<file path="src/rtl/pipe_adder.sv">
// Pipelined WIDTH-bit unsigned adder with valid/ready on both sides, flush and a pass-through tag.
// Define PIPE_ADDER_SAT_EN to saturate ans to all ones on carry-out (carry still reports the true carry).
module pipe_adder #(
  parameter int WIDTH  = 8,
  parameter int STAGES = 2,
  parameter int TAG_W  = 4
) (
  input  logic             clk,
  input  logic             rst_n,
  input  logic             flush,
  input  logic             in_valid,
  output logic             in_ready,
  input  logic [WIDTH-1:0] operand1,
  input  logic [WIDTH-1:0] operand2,
  input  logic [TAG_W-1:0] in_tag,
  output logic             out_valid,
  input  logic             out_ready,
  output logic [WIDTH-1:0] ans,
  output logic             carry,
  output logic [TAG_W-1:0] out_tag,
  output logic             busy
);

  typedef struct packed {
    logic             carry;
    logic [WIDTH-1:0] ans;
    logic [TAG_W-1:0] tag;
  } entry_t;

  logic [STAGES-1:0] v;
  logic [STAGES-1:0] adv;
  logic [STAGES-1:0] load;
  logic [STAGES:0]   room;
  logic [WIDTH:0]    sum;
  entry_t            new_entry;
  entry_t            stage_q [STAGES];

  assign sum = {1'b0, operand1} + {1'b0, operand2};

  always_comb begin
    new_entry       = '0;
    new_entry.carry = sum[WIDTH];
    new_entry.tag   = in_tag;
`ifdef PIPE_ADDER_SAT_EN
    new_entry.ans   = sum[WIDTH] ? {WIDTH{1'b1}} : sum[WIDTH-1:0];
`else
    new_entry.ans   = sum[WIDTH-1:0];
`endif
  end

  // room[k]: stage k can take a new entry this cycle, i.e. it is empty or
  // the stall chain from the output is broken somewhere at or below it.
  always_comb begin
    // NOTE: every combinational output gets a default before the loop so no path leaves it unassigned (no latch).
    room         = '0;
    room[STAGES] = out_ready;
    for (int k = STAGES - 1; k >= 0; k--) begin
      room[k] = !v[k] || room[k+1];
    end
  end

  assign adv      = v & room[STAGES:1];
  assign in_ready = room[0];

  always_comb begin
    load    = '0;
    load[0] = in_valid && in_ready;
    for (int k = 1; k < STAGES; k++) begin
      load[k] = adv[k-1];
    end
  end

  always_ff @(posedge clk or negedge rst_n) begin
    // NOTE: sequential state uses non-blocking assignments so every stage samples pre-edge values.
    if (!rst_n) begin
      v <= '0;
    end else if (flush) begin
      v <= '0;
    end else begin
      for (int k = 0; k < STAGES; k++) begin
        if (load[k]) begin
          v[k] <= 1'b1;
        end else if (adv[k]) begin
          v[k] <= 1'b0;
        end
      end
    end
  end

  // NOTE: payload registers carry no reset; they are only ever observed when qualified by a valid bit.
  always_ff @(posedge clk) begin
    if (load[0]) begin
      stage_q[0] <= new_entry;
    end
    for (int k = 1; k < STAGES; k++) begin
      if (load[k]) begin
        stage_q[k] <= stage_q[k-1];
      end
    end
  end

  assign out_valid = v[STAGES-1];
  assign ans       = stage_q[STAGES-1].ans;
  assign carry     = stage_q[STAGES-1].carry;
  assign out_tag   = stage_q[STAGES-1].tag;
  assign busy      = |v;

endmodule

</file>
<file path="config.mk">
export PLATFORM = ihp-sg13g2
export DESIGN_NAME = pipe_adder
export DESIGN_NICKNAME = d
export VERILOG_FILES = /design/src/rtl/pipe_adder.sv
export SDC_FILE = /design/constraint.sdc
export NUM_CORES = 1
export LEC_CHECK = 0
export BUFFER_PORTS_ARGS = -buffer_cell sg13g2_buf_2
export CAP_MARGIN = 20
export CORE_MARGIN = 24
export CORE_UTILIZATION = 53
export DETAILED_ROUTE_END_ITERATION = 12
export MAX_ROUTING_LAYER = Metal4
export PLACE_DENSITY = 0.79
export SETUP_SLACK_MARGIN = 0.02
export SLEW_MARGIN = 20
export SYNTH_ARGS = -nofsm -noshare
export SYNTH_HDL_FRONTEND = slang
export SYNTH_SLANG_ARGS = --single-unit
</file>
<file path="constraint.sdc">
create_clock -name clk -period 1.8 [get_ports clk]
set_clock_uncertainty 0.15 [all_clocks]
set_input_delay 0.45 -clock clk [delete_from_list [all_inputs] [get_ports clk]]
set_output_delay 0.45 -clock clk [all_outputs]
set_load 0.02 [all_outputs]
</file>
======== Word level (Yosys, flattened, before mapping) ========
Memories as Yosys holds them, arrays and structs flattened.
Index checks and enable logic that the tools add are counted.
storage, ports and cells
  logic and storage cells ................. 22
  memories ................................ 1
  bits in writable memories ............... 26
  flip-flop bits (word level) ............. 2
  output and inout port bits .............. 16
  input port bits ......................... 25
memory list
  memory   words  bits a word  read ports  clocked after memory_dff  wr ports  line  RTL
  stage_q  2      13           2           0                         2         36    entry_t stage_q [STAGES];
operators by class
  $add $sub $neg .......................... 1
  bitwise gates (word level) .............. 1
  reductions and logical operators ........ 8
  mux-type cells .......................... 9
operator list
  kind               number
  $add 8x8->9        1
  $mux 1             8
  $reduce_bool 3->1  2
  $and 2x2->2        1
  $logic_not 1->1    2
  $logic_or 1x1->1   2
  $mux 2             1
  $reduce_or 2->1    1
  $logic_and 1x1->1  1

======== Depth between registers and ports, before layout ========
Gate-level depths: netlist of the first run.
  depth after elaboration ................. 6
  gate-level depth with buffers ........... 8
  depth with buffers taken out ............ 7

======== Worst setup path after synthesis of the first run ========
Ideal clock, no wire load.
  path kind ............................... input to register
  from .................................... input port out_ready
  to ...................................... memory stage_q[0][12] (netlist name)
  required time ........................... 1.526 ns
  arrival ................................. 1.347 ns
  library setup time ...................... 0.124 ns
  stages on the path ...................... 7
  buffers on the path ..................... 2
  setup slack ............................. 0.179 ns
  path through ............................ nand2b_1 > or2_1 > buf_1 > nand2_1 > buf_1 > a21oi_1 > or4_1
RTL lines
  item                line  RTL
  start: declaration  17    input logic out_ready,
  end: declaration    36

==> metrics.txt, run 1 <==
Post-CTS Setup Bufs=0; Global Route Usage Sum=6.52%; GP Congestion=0.640; Initial Utilization=58.3%; worst skew pair latency=0.19 ns; Initial DRC Count=47; Worst Path Arrival=1.51 ns; HP Start=stage_q[0][8]; first-pass GRT wire length=7180 microns; antenna violations before repair=0; chip height=118 microns; vias in the first global route=1173; type of the most critical hold path=reg2reg; Seq/Total Area, Yosys=52.3%; P_leak=0.102 uW; fmax=0.631 GHz; share of cells above drive strength 1=25.5%; clk sinks=28; Root Driver=buf_4; CP Launch Type=input pin; peak supply drop=2.57 mV; Max Slew Vio Count=0; Nets=231; first element of the critical path=operand2[0]; CTS tree=built; total core area=4500 sq um; grt total ovfl=0; vias=1087; worst-margin pin slew=0.227 ns; final setup vio count=0; pins over their fanout limit=0; largest net degree at the start of global routing=9; post_cts resized=0; post-synth top area cell=dfrbpq_1; IO buf count=40; status=finished clean; Hold-fix buffers, CTS=0; TritonCTS Buffers=5; syn avg cell area=18.2 sq um; critical path class=in2reg; CP max FO=4; die width=118 microns; Via density=5.33; Clock transition at path regs=0.05 ns; RR Startpoint=v[1]; pwr/cell area=485 nW/um^2; Yosys Warn Count=1; Max Root-Sink Buffers=2; DR pass1 iterations=4; most common cell after layout, fill and taps aside=buf_2; row cnt=17; Placed Cells=199; # IOs=41; total negative slack=0 ns; die footprint=14000 sq um; maxcap violations=0; post-route ant nets=0; P&R area growth vs syn=21.0%; Main synth FF type=dfrbpq_1; routed wire length=4560 microns; Distinct cells, synth=24; Fin. Hold Viols=0; nature of the critical path endpoint=register; # H-tree levels=2; synthesized cell area=2620 sq um; share of the synthesized area in the top cell type=52.3%; Req. time, crit path=1.73 ns; top cells by area, synth=dfrbpq_1 52%, mux2_1 12%, xnor2_1 6.6%; wire per inst=22.3 microns; min Tclk post-route=1.58 ns; # Taps=0; RSZ-0062 raised after global routing=no; Cells after Synth=144; dpl hpwl=3900 microns; commonest non-fill, non-tap cells in the layout=43 x buf_2, 28 x dfrbpq_1, 26 x tiehi, 18 x mux2_1; slew margin rel.=90.9%; Final Instance Count excl. Fillers=204; antenna diode count=0; flops & latches, synth=28; drt drc=0; fin crit share=88.0%
-- report_power, final --
part	internal, uW	switching [uW]	total, uW
sequential	995	40.6	1040
clock	103	115	218
combinational	141	145	286
total	1240	301	1540
-- per-stage QoR --
step | util (%) | power [uW] | cell area (sq um) | setup slack, ns | hold slack, ns
3_5_place_dp | 68.9 | 1340 | 3100 | 0.0259 | 0.133
5_1_grt | 70.5 | 1620 | 3170 | 0.136 | 0.160
6_report | 70.5 | 1540 | 3170 | 0.216 | 0.143
4_1_cts | 70.5 | 1560 | 3170 | 0.237 | 0.145
3_3_place_gp | 68.9 | 1330 | 3100 | 0.0931 | 0.122
2_1_floorplan | - | 1240 | 2810 | 0.179 | 0.112
-- cell usage after synthesis (2+ instances only) --
| library cell | n |
|---|---|
| a21oi_1 | 8 |
| and2_1 | 2 |
| buf_1 | 16 |
| dfrbpq_1 | 28 |
| inv_1 | 6 |
| mux2_1 | 18 |
| nand2_1 | 12 |
| nand2b_1 | 2 |
| nand3_1 | 3 |
| nor2_1 | 6 |
| nor3_1 | 2 |
| nor4_1 | 6 |
| o21ai_1 | 10 |
| or2_1 | 3 |
| xnor2_1 | 12 |
| xor2_1 | 2 |
-- registers in the layout, summed over array words and instances, names as in the netlist --
signal   flops
stage_q     26
v            2
-- layout make-up --
| class | instances | area (sq um) |
|---|---|---|
| timing repair buffer | 46 | 412 |
| clock buffer | 5 | 72.6 |
| multi-input combinational | 92 | 1080 |
| inverter | 7 | 50.8 |
| sequential | 28 | 1370 |
| fill | 215 | 1330 |
| tie | 26 | 189 |
-- final timing paths --
kind,endpoint,slack [ns],cells after the start
max in group asynchronous,v[0],1.21,1
worst min register to register,stage_q[0][8],0.14,2
worst min-delay path,stage_q[0][8],0.14,2
worst max register to register,stage_q[0][4],0.50,7
worst max-delay path,stage_q[0][12],0.22,8
min in group asynchronous,v[1],0.28,1
-- cells by family (layout without fill, tap and decap cells) --
logic type	count (synthesis)	after routing	share of synthesized area, %
other	1	26	0.277
AOI/OAI and AO/OA	20	20	7.33
and+or+nand+nor	40	40	13.6
buffers and inverters	23	58	6.36
xor gates and xnor gates	14	14	7.75
muxes	18	18	12.4
DFF	28	28	52.3
-- critical path: stages --
cell and delay [ns]:
buf_2 0.08, a21oi_2 0.07, o21ai_1 0.11, a221oi_1 0.23, nor4_1 0.11, nor3_2 0.19, nor4_1 0.08, or4_1 0.20
-- layer usage --
layer / wire [microns] / vias up / track usage (%)
Metal1: - / 594 / -
Metal2: 2550 / 472 / 12.2
Metal3: 1920 / 21 / 7.17
Metal4: 78 / 0 / 0
Metal5: 0 / - / -
Power figures use the tool's default switching activity.
==> run 2: changes to the inputs <==
Settings changed: CORE_UTILIZATION 53 to 30, PLACE_DENSITY 0.79 to 0.48.
==> metrics.txt, run 2 (synthesis results as in run 1) <==
Sequential cell area=1370 sq um (unchanged); row cnt=24 (+7); Finished Core Util=37.4% (-33 points); maxcap violations=0 (unchanged); vias in the first global route=1164 (-0.77%); chip height=142 microns (+20%); most used cell, CP=nor4_1; total core area=8450 sq um (+88%); clk sinks=28 (unchanged); min Tclk post-route=1.60 ns (+0.0184 ns); Crit path largest cell delay=0.26 ns (+0.03 ns); die footprint=20000 sq um (+43%); IO buf count=40 (unchanged); Metal4 wire length=20 microns (-74%); wire per inst=22.5 microns (+0.58%); critical path class=in2reg; P&R area growth vs syn=20.5%; Biggest register=stage_q; P_leak=0.342 uW (+240%); CP max FO=4 (unchanged); Fin. Hold Viols=0 (unchanged); CTS tree=built; post-route ant nets=0 (unchanged); Max Slew Vio Count=0 (unchanged); TritonCTS Buffers=5 (unchanged); pwr/cell area=488 nW/um^2 (+0.66%); crit path cell chain=buf_2 -> a21oi_2 -> o21ai_1 -> a221oi_1 -> nor4_1 -> nor3_2 -> nor4_1 -> or4_1; Clock transition at path regs=0.05 ns (about the same); hold_ws=0.135 ns (-0.00833 ns); Req. time, crit path=1.73 ns (about the same); RSZ-0062 raised after global routing=no; Worst Path Arrival=1.54 ns (+0.03 ns); die width=142 microns (+20%); Hold-fix buffers, CTS=0 (unchanged); fin crit share=89.0% (+1.0 points); most common cell after layout, fill and taps aside=buf_2; peak supply drop=2.13 mV (-17%); share of cells above drive strength 1=24.6% (-0.86 points); status=finished clean; antenna diode count=0 (unchanged); first-pass GRT wire length=7170 microns (about the same); largest net degree at the start of global routing=9 (unchanged); Initial DRC Count=23 (-51%); # IOs=41 (unchanged); Global Route Usage Sum=4.59% (-1.9 points); Max Root-Sink Buffers=2 (unchanged); type of the most critical hold path=reg2reg; Via density=5.13 (-3.7%); fmax=0.624 GHz (-1.1%); antenna violations before repair=0 (unchanged); GP Congestion=0.617 (-3.5%); Metal3 WL=1960 microns (+1.8%); routed wire length=4560 microns (about the same); DR pass1 iterations=4 (unchanged); dpl hpwl=3910 microns (+0.22%); final setup vio count=0 (unchanged); pins over their fanout limit=0 (unchanged); grt total ovfl=0 (unchanged); commonest non-fill, non-tap cells in the layout=41 x buf_2, 28 x dfrbpq_1, 26 x tiehi, 18 x mux2_1; worst-margin pin slew=0.254 ns (+0.0270 ns); Regs by FF count=stage_q: 26 flops, v: 2 flops; max reg flops=26 (unchanged); drt drc=0 (unchanged); worst skew pair latency=0.19 ns (about the same); slew margin rel.=89.9% (-1.1 points); CP Launch Type=input pin; post_cts resized=0 (unchanged); Initial Utilization=31.1% (-27 points); Fill cells=558 (+160%); Post-CTS Setup Bufs=0 (unchanged); area of the multi-input gates=1080 sq um (unchanged); # Taps=0 (unchanged); Critical-path top delay cell=a221oi_1; Nets=230 (-0.43%); nature of the critical path endpoint=register; vias=1042 (-4.1%); DRT Metal2 WL=2580 microns (+1.1%); # H-tree levels=2 (unchanged); Root Driver=buf_4
[run 2: cell count changes in the layout (fill, tap and decap cells not counted), sizes merged]
cell and change:
buf -1
[run 2: critical path, delay by kind of cell]
kind	cells	cell delay (ns)
AO/OA/AOI/OAI	3	0.44
buffers and inverters	1	0.08
AND/OR/NAND/NOR	4	0.56
[run 2: through the flow]
| stage | worst slack, ns | instances | total power [uW] | cell area, sq um | setup TNS, ns |
|---|---|---|---|---|---|
| floorplan | 0.179 | 169 | 1240 | 2810 | 0 |
| global placement | 0.0295 | 198 | 1330 | 3090 | 0 |
| detailed placement | -0.0111 | 198 | 1340 | 3090 | -0.0111 |
| CTS | 0.204 | 203 | 1570 | 3160 | 0 |
| global route | 0.0954 | 203 | 1630 | 3160 | 0 |
| finish | 0.197 | 203 | 1540 | 3160 | 0 |
[run 2: per-layer routing]
layer,part of all wire [%],GRT usage [%],up-vias
Metal1,-,-,591
Metal2,57,8.30,445
Metal3,43,5.27,6
Metal4,0.44,0,0
Metal5,0,-,-
[run 2: final timing paths]
kind                       cells after the start      startpoint             end  slack (ns)
max reg2reg                                    7            v[1]   stage_q[0][5]        0.53
min in group asynchronous                      1           rst_n            v[1]        0.27
min reg2reg                                    2  stage_q[0][10]  stage_q[0][10]        0.14
max in group asynchronous                      1           rst_n            v[0]        1.21
min                                            2  stage_q[0][10]  stage_q[0][10]        0.14
max                                            8     operand2[0]  stage_q[0][12]        0.20
[run 2: area by class of cell]
class | instances | share of cell area [%]
tie cells | 26 | 5.97
repair buffers | 45 | 12.7
inverters | 7 | 1.61
multi-input cells | 92 | 34.1
clock buffers | 5 | 2.29
flip-flops and latches | 28 | 43.4
[run 2: where the power goes]
| group | total [uW] | internal, uW | switching [uW] |
|---|---|---|---|
| clock | 226 | 103 | 123 |
| sequential | 1030 | 995 | 39.3 |
| combinational | 284 | 140 | 144 |
==> run 3: changes to the inputs <==
--- a/config.mk
+++ b/config.mk
@@ -11,5 +11,4 @@
 export CORE_UTILIZATION = 30
 export DETAILED_ROUTE_END_ITERATION = 12
-export MAX_ROUTING_LAYER = Metal4
 export PLACE_DENSITY = 0.48
 export SETUP_SLACK_MARGIN = 0.02
==> constraint.sdc (replaced) <==
create_clock -name clk -period 1.8 [get_ports clk]
set_clock_uncertainty 0.15 [all_clocks]
set_input_delay 0.18 -clock clk [delete_from_list [all_inputs] [get_ports clk]]
set_output_delay 0.18 -clock clk [all_outputs]
set_load 0.02 [all_outputs]
==> metrics.txt, run 3 (synthesis results as in run 1) <==
Post-CTS Setup Bufs=0 (unchanged); fin crit share=73.6% (-15 points); # IOs=41 (unchanged); P_leak=0.342 uW (+0.22%); final setup margin=0.475 ns (+0.278 ns); reg-to-reg setup timing slack=0.55 ns (+0.02 ns); Nets=232 (+0.87%); P&R area growth vs syn=21.7%; slew margin rel.=90.0% (+0.15 points); chip height=142 microns (unchanged); Max Root-Sink Buffers=2 (unchanged); Initial Utilization=31.1% (unchanged); commonest non-fill, non-tap cells in the layout=40 x buf_2, 28 x dfrbpq_1, 26 x tiehi, 18 x mux2_1; first-pass GRT wire length=7190 microns (+0.20%); min Tclk post-route=1.32 ns (-0.278 ns); worst skew pair latency=0.19 ns (about the same); die footprint=20000 sq um (unchanged); antenna diode count=0 (unchanged); CP max FO=4 (unchanged); pins over their fanout limit=0 (unchanged); Global Route Usage Sum=3.33% (-1.3 points); total core area=8450 sq um (unchanged); total negative slack=0 ns (unchanged); Initial DRC Count=65 (+180%); # Taps=0 (unchanged); CP Launch Type=input pin; post-route ant nets=0 (unchanged); nature of the critical path endpoint=register; type of the most critical hold path=in2reg; pwr/cell area=485 nW/um^2 (-0.62%); CTS tree=built; Req. time, crit path=1.73 ns (about the same); wire per inst=22.6 microns (+0.65%); drt drc=0 (unchanged); Root Driver=buf_4; TritonCTS Buffers=5 (unchanged); status=finished clean; max reg flops=26 (unchanged); Fin. Hold Viols=0 (unchanged); Reg2Reg Depth=7 (unchanged); Worst Hold Endpoint=v[0]; Max Slew Vio Count=0 (unchanged); Biggest register=stage_q; pre-CTS setup slack=0.267 ns (+0.278 ns); peak supply drop=3.74 mV (+75%); final setup vio count=0 (unchanged); routed wire length=4640 microns (+1.6%); HP Start=in_valid; RR Startpoint=v[1]; IO buf count=40 (unchanged); critical path class=in2reg; worst-margin pin slew=0.251 ns (-0.00374 ns); vias in the first global route=1145 (-1.6%); vias=1053 (+1.1%); # H-tree levels=2 (unchanged); share of cells above drive strength 1=23.9% (-0.73 points); Finished Core Util=37.8% (+0.37 points); Regs by FF count=stage_q: 26 flops, v: 2 flops; DR pass1 iterations=4 (unchanged); die width=142 microns (unchanged); maxcap violations=0 (unchanged); dpl hpwl=3930 microns (+0.40%); most common cell after layout, fill and taps aside=buf_2; GP Congestion=0.500 (-19%); Clock transition at path regs=0.05 ns (about the same); clk sinks=28 (unchanged); RSZ-0062 raised after global routing=no; grt total ovfl=0 (unchanged); row cnt=24 (unchanged); FF-to-FF End=stage_q[0][6]; hold depth=3 (+1); Worst Path Arrival=1.26 ns (-0.28 ns); Via density=5.14 (about the same); antenna violations before repair=0 (unchanged); largest net degree at the start of global routing=9 (unchanged); Fill cells=551 (-1.3%); fmax=0.755 GHz (+21%)
-- run 3: changes by cell type in the layout (fill, tap and decap cells not counted), sizes merged --
cell | previous run | this run
dlygate4sd3 | 0 | 2
-- run 3: how the worst max path moves through the flow --
stage / start / cells past startpoint / slack, ns / to
2_1_floorplan: v[1] / 7 / 0.40 / stage_q[0][12]
5_1_grt: v[1] / 7 / 0.38 / stage_q[0][7]
6_report: operand2[0] / 8 / 0.48 / stage_q[0][12]
3_5_place_dp: operand2[0] / 8 / 0.27 / stage_q[0][12]
3_3_place_gp: operand2[0] / 8 / 0.30 / stage_q[0][12]
4_1_cts: operand2[0] / 8 / 0.48 / stage_q[0][12]
-- run 3: critical path, cell delays in order --
cell and delay, ns:
buf_2 0.08, a21oi_2 0.07, o21ai_1 0.11, a221oi_1 0.25, nor4_1 0.12, nor3_2 0.17
nor4_1 0.07, or4_1 0.20
-- run 3: timing repair --
item / CTS / global route
gates resized for setup: 0 / 0
endpoints found under the hold margin: 4 / 0
hold buffers: 2 / 0
-- run 3: report_power, final --
part | switching [uW] | internal, uW | total (uW)
sequential | 39.9 | 995 | 1030
clock | 125 | 103 | 228
combinational | 145 | 142 | 287
-- run 3: metal layers --
| metal | GRT usage, % | wire [microns] | vias up | share of wire [%] |
|---|---|---|---|---|
| Metal5 | 0 | 0 | - | 0 |
| Metal4 | 0 | 46 | 0 | 0.99 |
| Metal3 | 5.23 | 1980 | 17 | 43 |
| Metal2 | 8.46 | 2600 | 443 | 56 |
| Metal1 | - | - | 593 | - |
-- run 3: cell type report --
class	count	area, sq um	area share (%)
tie cells	26	189	5.91
repair buffers	47	432	13.5
multi-input cells	92	1080	33.8
flip-flops and latches	28	1370	43.0
clock buffers	5	72.6	2.27
inverters	7	50.8	1.59
-- run 3: per-stage QoR --
stage	area (sq um)	cells	power [uW]	hold slack, ns
after floorplan	2810	169	1240	0.0827
after global placement	3090	198	1330	0.126
after detailed placement	3090	198	1340	0.128
after CTS	3190	205	1570	0.00818
after global routing	3190	205	1630	0.00655
final	3190	205	1550	0.0141
